[config.mk]
export PLATFORM = ihp-sg13g2
export DESIGN_NAME = sat_seq_multiplier
export DESIGN_NICKNAME = d
export VERILOG_FILES = /design/src/rtl/mult_pkg.sv /design/src/rtl/mult_saturate.sv /design/src/rtl/sat_seq_multiplier.sv
export SDC_FILE = /design/constraint.sdc
export NUM_CORES = 1
export LEC_CHECK = 0
export ABC_AREA = 0
export BUFFER_PORTS_ARGS = -buffer_cell sg13g2_buf_2
export CAP_MARGIN = 5
export CORE_ASPECT_RATIO = 0.8
export CORE_MARGIN = 30
export CORE_UTILIZATION = 40
export DETAILED_ROUTE_END_ITERATION = 8
export PLACE_DENSITY = 0.64
export SLEW_MARGIN = 20
export SYNTH_ARGS = -nofsm -noshare
export SYNTH_HDL_FRONTEND = slang
export SYNTH_SLANG_ARGS = --single-unit
[constraint.sdc]
create_clock -name clk -period 1.7 [get_ports clk]
set_input_delay 0.34 -clock clk [delete_from_list [all_inputs] [get_ports clk]]
set_output_delay 0.34 -clock clk [all_outputs]
set_load 0.02 [all_outputs]
[src/rtl/mult_pkg.sv]
// mult_pkg: shared definitions for the sequential saturating multiplier.
//   state_t        - controller state encoding (IDLE, CALC, DONE)
//   DEF_WIDTH      - default operand width
//   DEF_OUT_WIDTH  - default result width
package mult_pkg;

  typedef enum logic [1:0] {
    IDLE = 2'd0,
    CALC = 2'd1,
    DONE = 2'd2
  } state_t;

  localparam int DEF_WIDTH     = 8;
  localparam int DEF_OUT_WIDTH = 7;

endpackage

[src/rtl/mult_saturate.sv]
// mult_saturate: combinational narrowing of the exact product.
//   i_full     [2*WIDTH]   exact unsigned product
//   i_sat_en   [1]         1 = clamp to all ones on overflow, 0 = truncate
//   o_product  [OUT_WIDTH] saturated or truncated result
//   o_overflow [1]         product does not fit in OUT_WIDTH bits
module mult_saturate #(
  parameter int WIDTH     = 8,
  parameter int OUT_WIDTH = 7
) (
  input  logic [2*WIDTH-1:0]   i_full,
  input  logic                 i_sat_en,
  output logic [OUT_WIDTH-1:0] o_product,
  output logic                 o_overflow
);

  logic w_ov;

  generate
    if (OUT_WIDTH >= 2*WIDTH) begin : g_nosat
      // Result holds every product bit; overflow is impossible.
      assign w_ov = 1'b0;
    end else begin : g_sat
      assign w_ov = |i_full[2*WIDTH-1:OUT_WIDTH];
    end
  endgenerate

  assign o_overflow = w_ov;
  assign o_product  = (w_ov && i_sat_en) ? '1 : i_full[OUT_WIDTH-1:0];

endmodule

[src/rtl/sat_seq_multiplier.sv]
// sat_seq_multiplier: shift-and-add unsigned multiplier, one partial
// product per clock, with optional saturation of the narrowed result.
//   clk, rst_n     clock, async active-low reset
//   start          one-cycle request; a, b, sat_en sampled with it
//   busy           high in CALC and DONE
//   done           one-cycle pulse when product/overflow/full_product update
//   product        OUT_WIDTH result (saturated or truncated)
//   overflow       full product exceeds OUT_WIDTH bits
//   full_product   exact 2*WIDTH product
// Latency: WIDTH+1 clocks from the start-sampling edge to the done cycle.
module sat_seq_multiplier
  import mult_pkg::*;
#(
  parameter int WIDTH     = DEF_WIDTH,
  parameter int OUT_WIDTH = DEF_OUT_WIDTH
) (
  input  logic                 clk,
  input  logic                 rst_n,
  input  logic                 start,
  input  logic [WIDTH-1:0]     a,
  input  logic [WIDTH-1:0]     b,
  input  logic                 sat_en,
  output logic                 busy,
  output logic                 done,
  output logic [OUT_WIDTH-1:0] product,
  output logic                 overflow,
  output logic [2*WIDTH-1:0]   full_product
);

  localparam int CW = $clog2(WIDTH + 1);

  state_t                 r_state, w_next;
  logic [2*WIDTH-1:0]     r_mcand;   // multiplicand, shifted left each step
  logic [WIDTH-1:0]       r_mplier;  // multiplier, shifted right each step
  logic [2*WIDTH-1:0]     r_acc;
  logic [CW-1:0]          r_cnt;
  logic                   r_sat;
  logic                   r_rdy;     // low for the first edge after reset release
  logic                   r_done;
  logic [OUT_WIDTH-1:0]   r_product;
  logic                   r_overflow;
  logic [2*WIDTH-1:0]     r_full;

  logic                   w_accept;
  logic [2*WIDTH-1:0]     w_sum;
  logic [OUT_WIDTH-1:0]   w_product;
  logic                   w_overflow;

  // The done-pulse cycle is already IDLE, so start is also masked there.
  assign w_accept = (r_state == IDLE) && start && r_rdy && !r_done;

  // Single shared adder; the partial product is gated by the multiplier LSB.
  assign w_sum = r_acc + (r_mplier[0] ? r_mcand : '0);

  always_ff @(posedge clk or negedge rst_n) begin
    if (!rst_n) begin
      r_state <= IDLE;
      r_rdy   <= 1'b0;
    end else begin
      r_state <= w_next;
      r_rdy   <= 1'b1;
    end
  end

  always_comb begin
    w_next = r_state;
    case (r_state)
      IDLE:    if (w_accept) w_next = CALC;
      CALC:    if (r_cnt == CW'(1)) w_next = DONE;
      DONE:    w_next = IDLE;
      default: w_next = IDLE;
    endcase
  end

  always_ff @(posedge clk or negedge rst_n) begin
    if (!rst_n) begin
      r_mcand  <= '0;
      r_mplier <= '0;
      r_acc    <= '0;
      r_cnt    <= '0;
      r_sat    <= 1'b0;
    end else if (w_accept) begin
      r_mcand  <= {{WIDTH{1'b0}}, a};
      r_mplier <= b;
      r_acc    <= '0;
      r_cnt    <= CW'(WIDTH);
      r_sat    <= sat_en;
    end else if (r_state == CALC) begin
      r_acc    <= w_sum;
      r_mcand  <= r_mcand << 1;
      r_mplier <= r_mplier >> 1;
      r_cnt    <= r_cnt - CW'(1);
    end
  end

  mult_saturate #(
    .WIDTH     (WIDTH),
    .OUT_WIDTH (OUT_WIDTH)
  ) u_sat (
    .i_full     (r_acc),
    .i_sat_en   (r_sat),
    .o_product  (w_product),
    .o_overflow (w_overflow)
  );

  always_ff @(posedge clk or negedge rst_n) begin
    if (!rst_n) begin
      r_done     <= 1'b0;
      r_product  <= '0;
      r_overflow <= 1'b0;
      r_full     <= '0;
    end else begin
      r_done <= (r_state == DONE);
      if (r_state == DONE) begin
        r_product  <= w_product;
        r_overflow <= w_overflow;
        r_full     <= r_acc;
      end
    end
  end

  assign busy         = (r_state != IDLE);
  assign done         = r_done;
  assign product      = r_product;
  assign overflow     = r_overflow;
  assign full_product = r_full;

endmodule

[ihp-sg13g2_excerpts/config.mk]
# Some lines of ihp-sg13g2/config.mk
# The design's config.mk overrides what is set with ?=.
export DONT_USE_CELLS += \
sg13g2_lgcp_1 \
sg13g2_sighold \
sg13g2_slgcp_1 \
sg13g2_dfrbp_2
export IO_PLACER_V ?= Metal2
export IO_PLACER_H ?= Metal3
export CORE_MARGIN ?= 17.5
export PLACE_DENSITY ?= 0.65
export MIN_ROUTING_LAYER    ?= Metal2
export MAX_ROUTING_LAYER    ?= Metal5
[ihp-sg13g2_excerpts/tech.lef]
# Some lines of ihp-sg13g2/lef/sg13g2_tech.lef
LAYER Metal1
  TYPE ROUTING ;
  DIRECTION HORIZONTAL ;
  PITCH 0.42 ;
  WIDTH 0.16 ;
END Metal1
LAYER Metal2
  TYPE ROUTING ;
  DIRECTION VERTICAL ;
  PITCH 0.48 ;
  WIDTH 0.20 ;
END Metal2
LAYER Metal3
  TYPE ROUTING ;
  DIRECTION HORIZONTAL ;
  PITCH 0.42 ;
  WIDTH 0.20 ;
END Metal3
LAYER Metal4
  TYPE ROUTING ;
  DIRECTION VERTICAL ;
  PITCH 0.48 ;
  WIDTH 0.20 ;
END Metal4
LAYER Metal5
  TYPE ROUTING ;
  DIRECTION HORIZONTAL ;
  PITCH 0.42 ;
  WIDTH 0.20 ;
END Metal5
# Some lines of ihp-sg13g2/lef/sg13g2_stdcell.lef
SITE CoreSite
  CLASS CORE ;
  SIZE 0.48 BY 3.78 ;
END CoreSite
[ihp-sg13g2_excerpts/setRC.tcl]
# Some lines of ihp-sg13g2/setRC.tcl
# kohm/um and pF/um, for estimates until the routed wires are extracted.
set_layer_rc -layer Metal2 -resistance 2.53519E-03 -capacitance 1.69121E-04
set_layer_rc -layer Metal3 -resistance 1.54329E-03 -capacitance 1.82832E-04
set_layer_rc -layer Metal4 -resistance 6.31424E-04 -capacitance 1.66454E-04
set_layer_rc -layer Metal5 -resistance 6.84051E-04 -capacitance 8.57431E-05
set_wire_rc -signal -resistance 2.07259E-03 -capacitance 1.73072E-04
set_wire_rc -clock -resistance 2.48603E-03 -capacitance 1.44812E-04
[ihp-sg13g2_excerpts/cells.lib]
/* Parts of the Liberty data used for synthesis and timing (excerpt, values as in the source). It
   holds, for a selection of cell families, the type with the most instances after synthesis (run
   1). Some cells of the worst setup path after synthesis (run 1) are included. Some of that path's
   arcs have their delay table, with only the index points near the path's slews and loads. Where
   several tables fit an arc's edges, the slowest sets its delay; tables that set no delay on this
   path are left out. Everything else is left out. */
/* ihp-sg13g2/lib/sg13g2_stdcell_typ_1p20V_25C.lib */
library (sg13g2_stdcell_typ_1p20V_25C) {
  delay_model : table_lookup;
  capacitive_load_unit (1,pf);
  leakage_power_unit : "1pW";
  time_unit : "1ns";
  voltage_unit : "1V";
  nom_temperature : 25;
  nom_voltage : 1.2;
  operating_conditions (sg13g2_stdcell_typ_1p20V_25C) {
    process : 1;
    temperature : 25;
    voltage : 1.2;
  }
  lu_table_template (TIMING_DELAY_7x7ds1) {
    variable_1 : input_net_transition;
    variable_2 : total_output_net_capacitance;
  }
  cell (sg13g2_a221oi_1) {
    area : 14.5152;
    pin (Y) {
      direction : "output";
      function : "!((A1*A2)+(B1*B2)+C1)";
      timing () {
        related_pin : "A2";
        timing_sense : negative_unate;
        timing_type : combinational;
        when : "(A1 * B1 * !B2 * !C1)";
        cell_rise (TIMING_DELAY_7x7ds1) {
          index_1 ("0.0186, 0.0966, 0.174");
          index_2 ("0.001, 0.0234, 0.039");
          values ( \
            "0.118621, 0.318279, 0.455509", \
            "0.148888, 0.349803, 0.48724", \
            "0.16945, 0.373222, 0.510878" \
          );
        }
      }
    }
    pin (A1) {
      direction : "input";
      capacitance : 0.00296655;
    }
    pin (A2) {
      direction : "input";
      capacitance : 0.00300247;
    }
    pin (B1) {
      direction : "input";
      capacitance : 0.00292453;
    }
    pin (B2) {
      direction : "input";
      capacitance : 0.00302059;
    }
    pin (C1) {
      direction : "input";
      capacitance : 0.0028559;
    }
  }
  cell (sg13g2_buf_8) {
    area : 23.5872;
    pin (X) {
      direction : "output";
      function : "A";
      timing () {
        related_pin : "A";
        timing_sense : positive_unate;
        timing_type : combinational;
        cell_fall (TIMING_DELAY_7x7ds1) {
          index_1 ("0.0186, 0.0966, 0.174");
          index_2 ("0.001, 0.1872, 0.312");
          values ( \
            "0.0630408, 0.128584, 0.164302", \
            "0.100198, 0.166951, 0.202729", \
            "0.124937, 0.193854, 0.229647" \
          );
        }
      }
    }
    pin (A) {
      direction : "input";
      capacitance : 0.00856578;
    }
  }
  cell (sg13g2_dfrbpq_1) {
    area : 48.9888;
    cell_leakage_power : 510.516;
    pin (Q) {
      direction : "output";
      function : "IQ";
      timing () {
        related_pin : "CLK";
        timing_sense : non_unate;
        timing_type : rising_edge;
        cell_fall (TIMING_DELAY_7x7ds1) {
          index_1 ("0.0186, 0.0966");
          index_2 ("0.001, 0.0234");
          values ( \
            "0.154285, 0.209118", \
            "0.191894, 0.246853" \
          );
        }
      }
    }
    pin (CLK) {
      direction : "input";
      capacitance : 0.00276968;
    }
    pin (D) {
      direction : "input";
      capacitance : 0.00141962;
    }
    pin (RESET_B) {
      direction : "input";
      capacitance : 0.00508666;
    }
    ff (IQ,IQN) {
      clear : "RESET_B'";
      clocked_on : "CLK";
      next_state : "D";
    }
  }
  cell (sg13g2_inv_1) {
    area : 5.4432;
    cell_leakage_power : 63.0032;
    pin (Y) {
      direction : "output";
      function : "!(A)";
    }
    pin (A) {
      direction : "input";
      capacitance : 0.00286745;
    }
  }
  cell (sg13g2_mux2_1) {
    area : 18.144;
    pin (X) {
      direction : "output";
      function : "(!S*A0)+(S*A1)";
      timing () {
        related_pin : "A0";
        timing_sense : positive_unate;
        timing_type : combinational;
        cell_rise (TIMING_DELAY_7x7ds1) {
          index_1 ("0.0966, 0.174");
          index_2 ("0.001, 0.0234");
          values ( \
            "0.112718, 0.182556", \
            "0.136505, 0.207222" \
          );
        }
      }
    }
    pin (A0) {
      direction : "input";
      capacitance : 0.00278055;
    }
    pin (A1) {
      direction : "input";
      capacitance : 0.00288461;
    }
    pin (S) {
      direction : "input";
      capacitance : 0.00505031;
    }
  }
  cell (sg13g2_nand2_1) {
    area : 7.2576;
    cell_leakage_power : 81.2456;
    pin (Y) {
      direction : "output";
      function : "!(A*B)";
    }
    pin (A) {
      direction : "input";
      capacitance : 0.00288593;
    }
    pin (B) {
      direction : "input";
      capacitance : 0.00297812;
    }
  }
  cell (sg13g2_nor3_1) {
    area : 9.072;
    pin (Y) {
      direction : "output";
      function : "!(A+B+C)";
      timing () {
        related_pin : "B";
        timing_sense : negative_unate;
        timing_type : combinational;
        cell_fall (TIMING_DELAY_7x7ds1) {
          index_1 ("0.0966, 0.174, 0.3294");
          index_2 ("0.001, 0.0234, 0.039");
          values ( \
            "0.0555303, 0.123415, 0.159222", \
            "0.071386, 0.158705, 0.200644", \
            "0.0924749, 0.211859, 0.265388" \
          );
        }
      }
    }
    pin (A) {
      direction : "input";
      capacitance : 0.00301098;
    }
    pin (B) {
      direction : "input";
      capacitance : 0.00302226;
    }
    pin (C) {
      direction : "input";
      capacitance : 0.00289876;
    }
  }
  cell (sg13g2_o21ai_1) {
    area : 9.072;
    cell_leakage_power : 126.64;
    pin (Y) {
      direction : "output";
      function : "!((A1+A2)*B1)";
    }
    pin (A1) {
      direction : "input";
      capacitance : 0.00337155;
    }
    pin (A2) {
      direction : "input";
      capacitance : 0.0033406;
    }
    pin (B1) {
      direction : "input";
      capacitance : 0.00320963;
    }
  }
  cell (sg13g2_or2_1) {
    area : 9.072;
    pin (X) {
      direction : "output";
      function : "(A+B)";
      timing () {
        related_pin : "B";
        timing_sense : positive_unate;
        timing_type : combinational;
        cell_fall (TIMING_DELAY_7x7ds1) {
          index_1 ("0.0186, 0.0966");
          index_2 ("0.001, 0.0234");
          values ( \
            "0.0860163, 0.150795", \
            "0.117977, 0.183621" \
          );
        }
      }
    }
    pin (A) {
      direction : "input";
      capacitance : 0.00246875;
    }
    pin (B) {
      direction : "input";
      capacitance : 0.00229712;
    }
  }
  cell (sg13g2_or4_1) {
    area : 14.5152;
    pin (X) {
      direction : "output";
      function : "(A+B+C+D)";
      timing () {
        related_pin : "B";
        timing_sense : positive_unate;
        timing_type : combinational;
        cell_fall (TIMING_DELAY_7x7ds1) {
          index_1 ("0.0186, 0.0966, 0.174");
          index_2 ("0.001, 0.0234");
          values ( \
            "0.181325, 0.268258", \
            "0.207851, 0.294941", \
            "0.227657, 0.315357" \
          );
        }
      }
    }
    pin (A) {
      direction : "input";
      capacitance : 0.00258785;
    }
    pin (B) {
      direction : "input";
      capacitance : 0.00249715;
    }
    pin (C) {
      direction : "input";
      capacitance : 0.00246439;
    }
    pin (D) {
      direction : "input";
      capacitance : 0.00238229;
    }
  }
}
; The excerpt's cells in the synthesized netlist (run 1)
[synth_cells_by_type]
columns = cell_type, count, area_um2
row1 = dfrbpq_1, 73, 3576.2
row2 = o21ai_1, 67, 607.8
row3 = inv_1, 44, 239.5
row4 = nand2_1, 43, 312.1
row5 = nor3_1, 14, 127.0
row6 = buf_8, 12, 283.0
row7 = a221oi_1, 11, 159.7
row8 = mux2_1, 9, 163.3
row9 = or2_1, 8, 72.6
row10 = or4_1, 1, 14.5
row11 = types not in the excerpt (25), 218, 2139.7
row12 = total, 500, 7695.4

; Slew, load and delay along the worst setup path after synthesis (run 1)
; No wires, ideal clock.
[synth_path_start]
path_kind = flip-flop to flip-flop
launch_clock_arrival_ns = 0.0000
[synth_arcs]
columns = cell_type, arc, edge_in_out, input_slew_ns, fanout, load_pF, arc_delay_ns, t_out_ns
row1 = dfrbpq_1, CLK to Q, rise to fall, 0.0000, 1, 0.0084, 0.1635, 0.1635
row2 = buf_8, A to X, fall to fall, 0.0358, 7, 0.0198, 0.0779, 0.2414
row3 = a21o_1, A2 to X, fall to fall, 0.0236, 2, 0.0059, 0.1168, 0.3581
row4 = a221oi_1, B1 to Y, fall to rise, 0.0362, 2, 0.0082, 0.1662, 0.5244
row5 = nor2_2, A to Y, rise to fall, 0.1715, 6, 0.0198, 0.1099, 0.6343
row6 = a221oi_1, B1 to Y, fall to rise, 0.0735, 5, 0.0145, 0.2367, 0.8710
row7 = nor3_1, B to Y, rise to fall, 0.2478, 1, 0.0025, 0.0881, 0.9591
row8 = or4_1, B to X, fall to fall, 0.0643, 4, 0.0105, 0.2338, 1.1929
row9 = or2_1, B to X, fall to fall, 0.0661, 1, 0.0030, 0.1112, 1.3041
row10 = a221oi_1, A2 to Y, fall to rise, 0.0287, 1, 0.0028, 0.1388, 1.4429
row11 = mux2_1, A0 to X, rise to rise, 0.1057, 1, 0.0014, 0.1168, 1.5597
[synth_path_end]
t_arrival_ns = 1.5597
required_ns = 1.5820
slack_ns = 0.0224

==> results of run 1 <==
final cells by class:
class | instances | share of cell area
Sequential cell | 73 | 0.389
Multi-Input combinational cell | 336 | 0.365
Timing Repair Buffer | 145 | 0.133
Clock buffer | 17 | 0.0813
Inverter | 45 | 0.0268
Clock inverter | 7 | 0.00413
Tie cell | 1 | 0.000787
cell usage in the layout, fill, tap and decap left out, types with 8 or more instances in the layout:
cell / synthesis / layout
sg13g2_dfrbpq_1: 73 / 65
sg13g2_a21o_1: 12 / 12
sg13g2_o21ai_1: 67 / 67
sg13g2_xnor2_1: 11 / 11
sg13g2_a22oi_1: 34 / 34
sg13g2_or2_1: 8 / 8
sg13g2_buf_2: 1 / 55
sg13g2_and2_1: 11 / 11
sg13g2_dfrbpq_2: 0 / 8
sg13g2_buf_1: 32 / 84
sg13g2_nand2_1: 43 / 43
sg13g2_a21oi_1: 28 / 27
sg13g2_inv_1: 44 / 51
sg13g2_nor3_1: 14 / 12
sg13g2_nor2_1: 25 / 24
sg13g2_a221oi_1: 11 / 11
sg13g2_mux2_1: 9 / 9
sg13g2_nand3_1: 22 / 22
sg13g2_nor4_1: 9 / 9
sg13g2_buf_16: 0 / 16
timing repair:
item,4_1_cts,5_1_grt
pin swaps,4,27
resized for setup,2,16
hold buffers,0,0
setup buffers,5,16
endpoints found under the setup margin,1,7
routing by layer:
metal,vias up,global-route usage,routed length [um]
Metal1,2038,-,-
Metal3,81,0.0985,7670
Metal4,3,0,475
Metal2,1826,0.133,8420
Metal5,-,0,24
worst min-delay path, delay by kind of cell:
kind                   cells  cell delay, ns
buffers and inverters      1            0.06
AOI/OAI and AO/OA          1            0.04
and+or+nand+nor            1            0.03
registers in the layout (all words and copies together) (netlist names):
register      count
done              1
full_product     16
overflow          1
product           7
r_acc            16
r_cnt             4
r_mcand          16
r_mplier          8
r_rdy             1
r_sat             1
r_state           2
through the flow:
stage | power, mW | setup WS [ns] | cell area, um2 | TNS [ns] | utilization
final | 8.32 | 0.00151 | 9220 | 0 | 0.493
after global routing | 8.79 | -0.140 | 9220 | -0.303 | 0.493
after CTS | 8.26 | 0.00713 | 9060 | 0 | 0.485
after detailed placement | 6.20 | -0.0302 | 8230 | -0.0302 | 0.440
after global placement | 6.11 | 0.0288 | 8230 | 0 | 0.440
after floorplan | 5.43 | 0.0223 | 7700 | 0 | -
worst max-delay path by stage:
stage	depth (start not counted)	slack [ns]	end	startpoint
CTS	10	0.007	r_acc[12]	r_mcand[0]
finish	10	0.002	r_acc[12]	r_mcand[0]
floorplan	10	0.02	r_acc[12]	r_mcand[0]
detailed placement	9	-0.03	r_acc[12]	r_mcand[0]
global placement	9	0.03	r_acc[12]	r_mcand[0]
global route	10	-0.14	r_acc[12]	r_mcand[0]
cells in the mapped netlist:
library cell / instances / area (um2)
sg13g2_buf_8: 12 / 283
sg13g2_nand3_1: 22 / 200
sg13g2_or3_2: 2 / 29.0
sg13g2_dfrbpq_1: 73 / 3580
sg13g2_or4_1: 1 / 14.5
sg13g2_nor2_2: 1 / 10.9
sg13g2_nand2b_1: 1 / 9.07
sg13g2_or4_2: 1 / 16.3
sg13g2_nor2_1: 25 / 181
sg13g2_or2_1: 8 / 72.6
sg13g2_nand2_1: 43 / 312
sg13g2_o21ai_1: 67 / 608
sg13g2_inv_1: 44 / 240
sg13g2_a221oi_1: 11 / 160
sg13g2_a21o_1: 12 / 152
sg13g2_nor2b_1: 4 / 36.3
sg13g2_nand2b_2: 1 / 14.5
sg13g2_nor3_1: 14 / 127
sg13g2_tiehi: 1 / 7.26
sg13g2_xnor2_1: 11 / 160
sg13g2_buf_2: 1 / 9.07
sg13g2_or2_2: 2 / 21.8
sg13g2_a21oi_1: 28 / 254
sg13g2_a22oi_1: 34 / 369
sg13g2_and3_1: 4 / 50.8
sg13g2_xor2_1: 2 / 29.0
sg13g2_inv_2: 1 / 7.26
sg13g2_nand4_1: 6 / 65.3
sg13g2_or3_1: 2 / 25.4
sg13g2_nor4_1: 9 / 98.0
sg13g2_nand3b_1: 4 / 50.8
sg13g2_nand2_2: 1 / 10.9
sg13g2_and2_1: 11 / 99.8
sg13g2_mux2_1: 9 / 163
sg13g2_buf_1: 32 / 232
cells by family after synthesis:
| group | after synthesis | share of synthesized area |
|---|---|---|
| mux | 9 | 0.0212 |
| compound gates | 152 | 0.200 |
| flops | 73 | 0.465 |
| buf+inv | 90 | 0.100 |
| simple gates | 162 | 0.188 |
| other cells | 1 | 0.000943 |
| xor+xnor | 13 | 0.0245 |
power by group through the flow:
stage	registers [mW]	clock network (mW)	logic, mW
after floorplan	3.61	0	1.82
after global placement	3.63	0	2.49
after detailed placement	3.66	0	2.54
after CTS	3.64	2.05	2.57
after global routing	3.72	2.13	2.94
final	3.65	2.03	2.64
==> results_tabular.tex, run 1 <==
\begin{tabular}{lr}
\hline
Metric & Value \\
\hline
\multicolumn{2}{l}{\textbf{Die}} \\
Core area & approximately 19000 um2 \\
Tap cell count & 0 \\
Io pins & 46 \\
Site Rows & 32 \\
Chip height & $\sim$180 um \\
Chip Width & roughly 220 um \\
DIE AREA & $\sim$40000 um2 \\
Initial Utilization & 0.412 \\
\multicolumn{2}{l}{\textbf{Setup path}} \\
Cell with the largest stage delay on the worst path & sg13g2\_or4\_1 \\
Buf+Inv Stages, Crit Path & 1 \\
Required time of the critical path & 1.87 ns \\
Worst reg-to-reg path cell count & 10 \\
Worst Path Arrival & roughly 1.9 ns \\
CP delay by family, top & compound AO/OA/AOI/OAI gates \\
CP peak stage delay & approximately 0.24 ns \\
Type of destination of the critical path & register \\
Type of element launching the critical path & register \\
Ordered cell list for the critical path & a21o\_1 > a221oi\_1 > nor2\_2 > a221oi\_1 > buf\_2 > nor3\_1 > or4\_1 > or2\_1 > a221oi\_1 > mux2\_1 \\
Capturing point of the worst reg2reg path & r\_acc[12] \\
Worst reg2reg path startpoint & r\_mcand[0] \\
Critical path's most frequent cell & sg13g2\_a221oi\_1 \\
Worst setup path category & reg2reg \\
Largest fanout of any net on the critical path & 4 \\
Internal reg-to-reg setup slack & between 0.0015 and 0.002 ns \\
\multicolumn{2}{l}{\textbf{Clock network}} \\
CTS tree & built \\
Buffers from clock root to sink, at most & 2 \\
CTS Sinks & 73 \\
Insertion delay of the later-clocked pin in the worst-skew pair & 0.30 ns \\
Total number of H-tree levels & 4 \\
Clock transition at the registers of the reported paths & about 0.030 ns \\
Clock tree root buffer cell & sg13g2\_buf\_8 \\
Number of buffers inserted during clock tree synthesis & 17 \\
\multicolumn{2}{l}{\textbf{Logic synthesis}} \\
Warning count from the yosys run & 1 \\
Synthesized instance count & 500 \\
Count of distinct cell types in the synthesized netlist & 35 \\
Net count after synthesis & 520 \\
Flops \& latches, synth & 73 \\
Part of the Yosys area used for sequential elements & 0.465 \\
Total standard cell area after synthesis & about 7700 um2 \\
Average size of a mapped cell & between 15 and 20 um2 \\
\multicolumn{2}{l}{\textbf{STA}} \\
Normalized max-slew margin & 0.873 \\
Actual slew at the worst max-slew pin & around 0.32 ns \\
Highest clock rate & just under 600 MHz \\
RSZ-0062 raised after global routing & yes \\
Setup-violating endpoint count in the final report & 0 \\
Shortest period the worst path allows & approximately 1.7 ns \\
Final setup skew & between 0.01 and 0.015 ns \\
Hold Worst Slack & between 0.2 and 0.25 ns \\
Pins over their fanout limit & 1 \\
Period utilization & 0.999 \\
Pins over their slew limit & 0 \\
Number of hold-slack violations in the final timing report & 0 \\
\multicolumn{2}{l}{\textbf{Job}} \\
Max cap viols & 0 \\
\multicolumn{2}{l}{\textbf{Pwr}} \\
Part of the power in registers & 0.439 \\
Clock network power share & 0.244 \\
P\_int & around 5.8 mW \\
Reported net switching power & 2.56 mW \\
Power per cell area & 902 nW/um2 \\
Switching Fraction & 0.308 \\
Leakage power figure & around 640 nW \\
Largest voltage drop on the vdd net & 9.99 mV \\
Logic pwr share & 0.318 \\
\multicolumn{2}{l}{\textbf{Finish}} \\
Number of fill cells in the layout & roughly 1100 \\
Area of combinational cells with multiple inputs & approximately 3400 um2 \\
Combined flip-flop and latch cell area & 3590 um2 \\
Fraction of final layout cells sized beyond drive strength 1 & 0.159 \\
Number of antenna diodes & 0 \\
Area growth from synthesis to layout & 19.8\% \\
Nets & $\sim$640 \\
Non-Filler Instances & between 600 and 700 \\
\multicolumn{2}{l}{\textbf{Placed design}} \\
Final Wtd Congestion & slightly below 0.5 \\
Placed Instances & around 580 \\
Count of buffers from port buffering & 45 \\
Estimated wirelength of the detail-placed design & approximately 13 mm \\
\multicolumn{2}{l}{\textbf{Hold path}} \\
Hold endpoint & r\_mplier[7] \\
Path class of the lowest-slack min-delay path & in2reg \\
Launch point of the worst hold path & b[7] \\
Worst hold path depth & 3 \\
\multicolumn{2}{l}{\textbf{Drt}} \\
Final routed wirelength across all metal layers & 16.6 mm \\
Detailed-route vias per instance & 6.33 \\
Number of vias after detailed routing & a little under 4000 \\
Post-route DRC & 0 \\
Routed wire per std cell & 26.6 um \\
Count of nets left with antenna violations after detail routing & 0 \\
Detailed router's first-iteration violation count & between 200 and 300 \\
Number of search-and-repair iterations in the first detailed-routing pass & 4 \\
\multicolumn{2}{l}{\textbf{GRT}} \\
Initial antenna violation count & 0 \\
Total overflow reported by the global router & 0 \\
Largest net degree at the start of global routing & 17 \\
Via count of the first global-routing pass & 3934 \\
Aggregate global-route resource usage & 0.0571 \\
Wire length of the first global-routing pass & 25.8 mm \\
\multicolumn{2}{l}{\textbf{Outcome}} \\
Result of the run & finished, violations left \\
Violations in the final reports & max-fanout violations \\
\hline
\end{tabular}
(Power assumes the default switching activity.)
==> inputs of run 2 (changes only) <==
PLACE_DENSITY = 0.62   (was 0.64)
clock period = 1.59 ns   (was 1.7 ns; I/O delays follow)
==> results_tabular.tex, run 2 (synthesis gave the netlist of run 1 again) <==
\begin{tabular}{lr}
\hline
Metric & Value \\
\hline
\multicolumn{2}{l}{\textbf{Outcome}} \\
Result of the run & finished, violations left \\
Violations in the final reports & max-fanout violations, negative setup slack \\
\multicolumn{2}{l}{\textbf{STA}} \\
Period utilization & 1.08 (+0.0837) \\
Shortest period the worst path allows & 1.72 ns (+0.0232 ns) \\
Actual slew at the worst max-slew pin & 0.497 ns (+0.180 ns) \\
Setup-violating endpoint count in the final report & 2 (+2) \\
RSZ-0062 raised after global routing & yes \\
Highest clock rate & 581 MHz (-1.3\%) \\
Number of hold-slack violations in the final timing report & 0 (unchanged) \\
Pins over their fanout limit & 1 (unchanged) \\
Least setup slack across all paths after layout & -0.132 ns (-0.133 ns) \\
Normalized max-slew margin & 0.802 (-0.0717) \\
Final setup skew & 0.00488 ns (-0.00873 ns) \\
Pins over their slew limit & 0 (unchanged) \\
\multicolumn{2}{l}{\textbf{Placed design}} \\
Cell area after placement & 8530 um2 (+3.7\%) \\
Placed Instances & 626 (+7.7\%) \\
Count of buffers from port buffering & 45 (unchanged) \\
Estimated wirelength of the detail-placed design & 13.1 mm (+2.9\%) \\
Final Wtd Congestion & 0.510 (+3.2\%) \\
\multicolumn{2}{l}{\textbf{Clock network}} \\
Insertion delay of the later-clocked pin in the worst-skew pair & 0.30 ns (about the same) \\
Count of hold buffers inserted by post-cts repair & 0 (unchanged) \\
CTS tree & built \\
Clock tree root buffer cell & sg13g2\_buf\_8 \\
CTS Sinks & 73 (unchanged) \\
Total number of H-tree levels & 4 (unchanged) \\
Clock transition at the registers of the reported paths & 0.03 ns (about the same) \\
Buffers from clock root to sink, at most & 2 (unchanged) \\
Number of buffers inserted during clock tree synthesis & 17 (unchanged) \\
\multicolumn{2}{l}{\textbf{GRT}} \\
Via count of the first global-routing pass & 4160 (+5.7\%) \\
Aggregate global-route resource usage & 0.0598 (+0.00275) \\
Initial antenna violation count & 0 (unchanged) \\
Total overflow reported by the global router & 0 (unchanged) \\
Wire length of the first global-routing pass & 27.0 mm (+4.5\%) \\
Largest net degree at the start of global routing & 17 (unchanged) \\
\multicolumn{2}{l}{\textbf{Die}} \\
Initial Utilization & 0.412 (unchanged) \\
Chip height & 184 um (unchanged) \\
Io pins & 46 (unchanged) \\
Site Rows & 32 (unchanged) \\
Tap cell count & 0 (unchanged) \\
DIE AREA & 39600 um2 (unchanged) \\
Core area & 18700 um2 (unchanged) \\
Chip Width & 215 um (unchanged) \\
\multicolumn{2}{l}{\textbf{Pwr}} \\
Leakage power figure & 625 nW (-2.8\%) \\
Power per cell area & 948 nW/um2 (+5.0\%) \\
Switching Fraction & 0.311 (+0.00308) \\
P\_int & 6.27 mW (+8.8\%) \\
Clock network power share & 0.237 (-0.007) \\
Reported net switching power & 2.83 mW (+10\%) \\
Logic pwr share & 0.337 (+0.019) \\
Part of the power in registers & 0.425 (-0.014) \\
Largest voltage drop on the vdd net & 8.88 mV (-11\%) \\
\multicolumn{2}{l}{\textbf{Finish}} \\
Non-Filler Instances & 677 (+8.5\%) \\
Nets & 692 (+8.3\%) \\
Number of antenna diodes & 0 (unchanged) \\
Most common library cell in the layout ignoring fill and taps & sg13g2\_buf\_1 \\
Commonest cells after routing, fill and taps aside & 128 x sg13g2\_buf\_1, 70 x sg13g2\_dfrbpq\_1, 67 x sg13g2\_o21ai\_1, 67 x sg13g2\_buf\_2, 51 x sg13g2\_inv\_1 \\
Layout Cell Area excl Fill & 9600 um2 (+4.1\%) \\
Area growth from synthesis to layout & 24.7\% \\
Number of fill cells in the layout & 1089 (-2.6\%) \\
Fraction of final layout cells sized beyond drive strength 1 & 0.157 (-0.00208) \\
\multicolumn{2}{l}{\textbf{Setup path}} \\
Type of element launching the critical path & register \\
Worst Path Arrival & 1.91 ns (+0.04 ns) \\
Largest fanout of any net on the critical path & 5 (+1) \\
Type of destination of the critical path & register \\
Required time of the critical path & 1.77 ns (-0.10 ns) \\
Worst setup path category & reg2reg \\
\multicolumn{2}{l}{\textbf{Drt}} \\
Post-route DRC & 0 (unchanged) \\
Count of nets left with antenna violations after detail routing & 0 (unchanged) \\
Number of vias after detailed routing & 4190 (+6.1\%) \\
Detailed router's first-iteration violation count & 194 (-27\%) \\
Routed wire per std cell & 25.9 um (-2.6\%) \\
Final routed wirelength across all metal layers & 17.5 mm (+5.7\%) \\
Detailed-route vias per instance & 6.19 (-2.2\%) \\
Number of search-and-repair iterations in the first detailed-routing pass & 4 (unchanged) \\
\multicolumn{2}{l}{\textbf{Job}} \\
Max cap viols & 0 (unchanged) \\
\multicolumn{2}{l}{\textbf{Hold path}} \\
Path class of the lowest-slack min-delay path & in2reg \\
\hline
\end{tabular}
==> run 2: per-stage QoR <==
stage	hold WS, ns	setup WS [ns]	total power, mW	utilization	TNS [ns]
floorplan	0.273	-0.0733	5.81	-	-0.0733
global placement	0.272	-0.0571	6.70	0.456	-0.0571
detailed placement	0.275	-0.117	6.77	0.456	-0.182
CTS	0.162	-0.0991	9.06	0.508	-0.147
global route	0.162	-0.236	9.60	0.513	-1.03
finish	0.179	-0.132	9.09	0.513	-0.176
==> run 2: worst paths after layout <==
check                      cells after the start         endpoint       startpoint  slack, ns
hold / removal                                 3       r_mcand[0]             a[0]       0.18
min in group asynchronous                      1            r_sat            rst_n       0.22
max in group asynchronous                      3  full_product[2]            rst_n       0.89
setup reg to reg                              11        r_acc[12]         r_acc[0]      -0.13
setup / recovery                              11        r_acc[12]         r_acc[0]      -0.13
hold reg to reg                                2  full_product[7]  full_product[7]       0.28
==> run 2: layout make-up <==
class | instances | area [um2] | share of cell area
inverters | 45 | 247 | 0.0257
clock inverters | 7 | 38.1 | 0.00397
tie cells | 1 | 7.26 | 0.000756
flip-flops and latches | 73 | 3580 | 0.373
repair buffers | 198 | 1590 | 0.166
multi-input cells | 336 | 3390 | 0.353
clock buffers | 17 | 749 | 0.0781
==> run 2: critical path, stage by stage (launching register included) <==
cell	delay (ns)
sg13g2_dfrbpq_1	0.18
sg13g2_a21o_1	0.13
sg13g2_a221oi_1	0.19
sg13g2_nor2_2	0.09
sg13g2_a221oi_1	0.16
sg13g2_buf_2	0.15
sg13g2_nor3_2	0.05
sg13g2_or4_1	0.24
sg13g2_buf_1	0.09
sg13g2_o21ai_1	0.10
sg13g2_a221oi_1	0.10
sg13g2_mux2_1	0.13
==> run 2: power by group through the flow <==
stage	clock [mW]	sequential [mW]	combinational [mW]
after global placement	0	3.86	2.83
after global routing	2.27	3.93	3.40
final	2.16	3.87	3.07
after floorplan	0	3.86	1.95
after CTS	2.19	3.87	3.00
after detailed placement	0	3.89	2.88
==> run 2: layer usage <==
metal   up-vias  wire (um)  global-route usage
Metal4        0        636            0.000664
Metal5        -          0                   0
Metal3      126       8090               0.101
Metal1     2148          -                   -
Metal2     1916       8810               0.142
==> run 2: what timing repair did <==
item | in CTS | in global routing
gates resized for setup | 6 | 17
endpoints found under the setup margin | 7 | 12
setup buffers | 21 | 10
pin swaps | 13 | 28
==> inputs of run 3 (changes only) <==
clock period = 2.15 ns   (was 1.59 ns; I/O delays follow)
==> results_tabular.tex, run 3 (synthesis gave the netlist of run 1 again) <==
\begin{tabular}{lr}
\hline
Metric & Value \\
\hline
\multicolumn{2}{l}{\textbf{STA}} \\
Normalized max-slew margin & 0.836 (+0.0344) \\
Shortest period the worst path allows & 1.88 ns (+0.154 ns) \\
Actual slew at the worst max-slew pin & 0.411 ns (-0.0862 ns) \\
Pins over their slew limit & 0 (unchanged) \\
Period utilization & 0.873 (-0.210) \\
Final setup skew & 0.00370 ns (-0.00118 ns) \\
Setup-violating endpoint count in the final report & 0 (-2) \\
RSZ-0062 raised after global routing & no \\
Number of hold-slack violations in the final timing report & 0 (unchanged) \\
Setup TNS & 0 ns (+0.176 ns) \\
Highest clock rate & 533 MHz (-8.2\%) \\
Pins over their fanout limit & 1 (unchanged) \\
\multicolumn{2}{l}{\textbf{Pwr}} \\
Logic pwr share & 0.296 (-0.041) \\
Reported net switching power & 1.95 mW (-31\%) \\
Power per cell area & 726 nW/um2 (-23\%) \\
Largest voltage drop on the vdd net & 7.43 mV (-16\%) \\
Leakage power figure & 666 nW (+6.5\%) \\
Part of the power in registers & 0.455 (+0.030) \\
P\_int & 4.42 mW (-29\%) \\
Sum of internal, switching and leakage power & 6.37 mW (-30\%) \\
Switching Fraction & 0.305 (-0.00526) \\
Clock network power share & 0.250 (+0.013) \\
\multicolumn{2}{l}{\textbf{GRT}} \\
Wire length of the first global-routing pass & 25.5 mm (-5.8\%) \\
Via count of the first global-routing pass & 3891 (-6.5\%) \\
Total overflow reported by the global router & 0 (unchanged) \\
Largest net degree at the start of global routing & 17 (unchanged) \\
Aggregate global-route resource usage & 0.0564 (-0.00344) \\
Initial antenna violation count & 0 (unchanged) \\
\multicolumn{2}{l}{\textbf{Setup path}} \\
Cell with the largest stage delay on the worst path & sg13g2\_a221oi\_1 \\
Type of element launching the critical path & register \\
CP delay by family, top & compound AO/OA/AOI/OAI gates \\
Type of destination of the critical path & register \\
Worst Path Arrival & 2.05 ns (+0.14 ns) \\
Internal reg-to-reg setup slack & 0.27 ns (+0.41 ns) \\
Buf+Inv Stages, Crit Path & 1 (-1) \\
Worst setup path category & reg2reg \\
Critical path's most frequent cell & sg13g2\_a221oi\_1 \\
Largest fanout of any net on the critical path & 5 (unchanged) \\
Worst reg2reg path startpoint & r\_mcand[4] \\
Required time of the critical path & 2.33 ns (+0.56 ns) \\
CP peak stage delay & 0.31 ns (+0.07 ns) \\
Worst reg-to-reg path cell count & 10 (-1) \\
Ordered cell list for the critical path & buf\_1 > o21ai\_1 > a221oi\_1 > and2\_1 > a221oi\_1 > nor3\_1 > or4\_1 > or2\_1 > a221oi\_1 > mux2\_1 \\
Capturing point of the worst reg2reg path & r\_acc[12] \\
\multicolumn{2}{l}{\textbf{Clock network}} \\
Clock transition at the registers of the reported paths & 0.03 ns (about the same) \\
Count of hold buffers inserted by post-cts repair & 0 (unchanged) \\
Insertion delay of the later-clocked pin in the worst-skew pair & 0.29 ns (about the same) \\
Buffers from clock root to sink, at most & 2 (unchanged) \\
Number of buffers inserted during clock tree synthesis & 17 (unchanged) \\
Number of buffers inserted by post-CTS setup repair & 0 (-100\%) \\
CTS Sinks & 73 (unchanged) \\
Clock tree root buffer cell & sg13g2\_buf\_8 \\
Total number of H-tree levels & 4 (unchanged) \\
Total of cells resized after clock tree synthesis & 0 (-6) \\
CTS tree & built \\
\multicolumn{2}{l}{\textbf{Outcome}} \\
Violations in the final reports & max-fanout violations \\
Result of the run & finished, violations left \\
\multicolumn{2}{l}{\textbf{Hold path}} \\
Worst hold path depth & 2 (-1) \\
Launch point of the worst hold path & full\_product[7] \\
Hold endpoint & full\_product[7] \\
Path class of the lowest-slack min-delay path & reg2reg \\
\multicolumn{2}{l}{\textbf{Finish}} \\
Number of antenna diodes & 0 (unchanged) \\
Layout Cell Area excl Fill & 8780 um2 (-8.6\%) \\
Commonest cells after routing, fill and taps aside & 73 x sg13g2\_dfrbpq\_1, 67 x sg13g2\_o21ai\_1, 51 x sg13g2\_inv\_1 \\
Fraction of final layout cells sized beyond drive strength 1 & 0.132 (-0.0249) \\
Most common library cell in the layout ignoring fill and taps & sg13g2\_dfrbpq\_1 \\
Area growth from synthesis to layout & 14.0\% \\
Nets & 592 (-14\%) \\
\multicolumn{2}{l}{\textbf{Job}} \\
Max cap viols & 0 (unchanged) \\
\multicolumn{2}{l}{\textbf{Drt}} \\
Count of nets left with antenna violations after detail routing & 0 (unchanged) \\
Post-route DRC & 0 (unchanged) \\
Routed wire per std cell & 27.9 um (+7.8\%) \\
Metal2 Wirelength & 7.86 mm (-11\%) \\
Metal4 layer wire length in the routed design & 580 um (-8.8\%) \\
Detailed router's first-iteration violation count & 180 (-7.2\%) \\
Number of search-and-repair iterations in the first detailed-routing pass & 5 (+1) \\
Final routed wirelength across all metal layers & 16.1 mm (-8.1\%) \\
Metal3 layer wire length in the routed design & 7.67 mm (-5.1\%) \\
Detailed-route vias per instance & 6.51 (+5.3\%) \\
Number of vias after detailed routing & 3759 (-10\%) \\
\multicolumn{2}{l}{\textbf{Placed design}} \\
Estimated wirelength of the detail-placed design & 12.3 mm (-5.9\%) \\
Cell area after placement & 7990 um2 (-6.4\%) \\
Final Wtd Congestion & 0.512 (+0.27\%) \\
Count of buffers from port buffering & 45 (unchanged) \\
\multicolumn{2}{l}{\textbf{Die}} \\
Tap cell count & 0 (unchanged) \\
DIE AREA & 39600 um2 (unchanged) \\
Chip Width & 215 um (unchanged) \\
Chip height & 184 um (unchanged) \\
Io pins & 46 (unchanged) \\
Initial Utilization & 0.412 (unchanged) \\
Site Rows & 32 (unchanged) \\
Core area & 18700 um2 (unchanged) \\
\hline
\end{tabular}
run 3: cell count changes in the layout (fill, tap and decap cells not counted), moves of 2 or more:
cell,change
sg13g2_buf_1,-80
sg13g2_buf_2,-18
sg13g2_nor3_1,+4
sg13g2_nor3_2,-4
sg13g2_dfrbpq_1,+3
sg13g2_dfrbpq_2,-3
sg13g2_a21oi_1,+2
sg13g2_a21oi_2,-2
sg13g2_buf_4,-2
run 3: worst min-delay path, delay by kind of cell, from the launching register on:
kind | cells | cell delay [ns]
AOI/OAI and AO/OA | 1 | 0.04
DFF | 1 | 0.17
and+or+nand+nor | 1 | 0.03
run 3: per-stage QoR:
stage,worst slack (ns),instances,util,hold slack [ns]
after floorplan,0.472,500,-,0.273
after detailed placement,0.341,553,0.427,0.276
after global placement,0.377,553,0.427,0.273
after CTS,0.301,577,0.469,0.277
final,0.274,577,0.469,0.279
after global routing,0.175,577,0.469,0.287
run 3: power groups by stage:
stage / combinational, mW / clock, mW / sequential [mW]
2_1_floorplan: 1.44 / 0 / 2.86
3_3_place_gp: 1.85 / 0 / 2.90
3_5_place_dp: 1.89 / 0 / 2.91
4_1_cts: 1.90 / 1.62 / 2.90
5_1_grt: 2.11 / 1.68 / 2.95
6_report: 1.88 / 1.59 / 2.90
run 3: worst max-delay path by stage:
stage	startpoint	endpoint	cells past startpoint	slack (ns)
2_1_floorplan	r_mcand[0]	r_acc[12]	10	0.47
3_3_place_gp	r_mplier[0]	r_acc[14]	12	0.38
3_5_place_dp	r_mcand[0]	r_acc[12]	9	0.34
4_1_cts	r_mcand[0]	r_acc[12]	9	0.30
5_1_grt	r_mcand[4]	r_acc[12]	10	0.17
6_report	r_mcand[4]	r_acc[12]	10	0.27
run 3: metal layers:
| metal | global-route usage | up-vias | part of all wire |
|---|---|---|---|
| Metal4 | 0.00111 | 0 | 0.036 |
| Metal2 | 0.130 | 1714 | 0.49 |
| Metal1 | - | 1946 | - |
| Metal5 | 0 | - | 0 |
| Metal3 | 0.0979 | 99 | 0.48 |
run 3: layout make-up:
| class | instances | area, um2 |
|---|---|---|
| clock buffer | 17 | 749 |
| clock inverter | 7 | 38.1 |
| fill | 1126 | 9920 |
| inverter | 45 | 247 |
| multi-input combinational | 336 | 3340 |
| sequential | 73 | 3580 |
| tie | 1 | 7.26 |
| timing repair buffer | 98 | 816 |
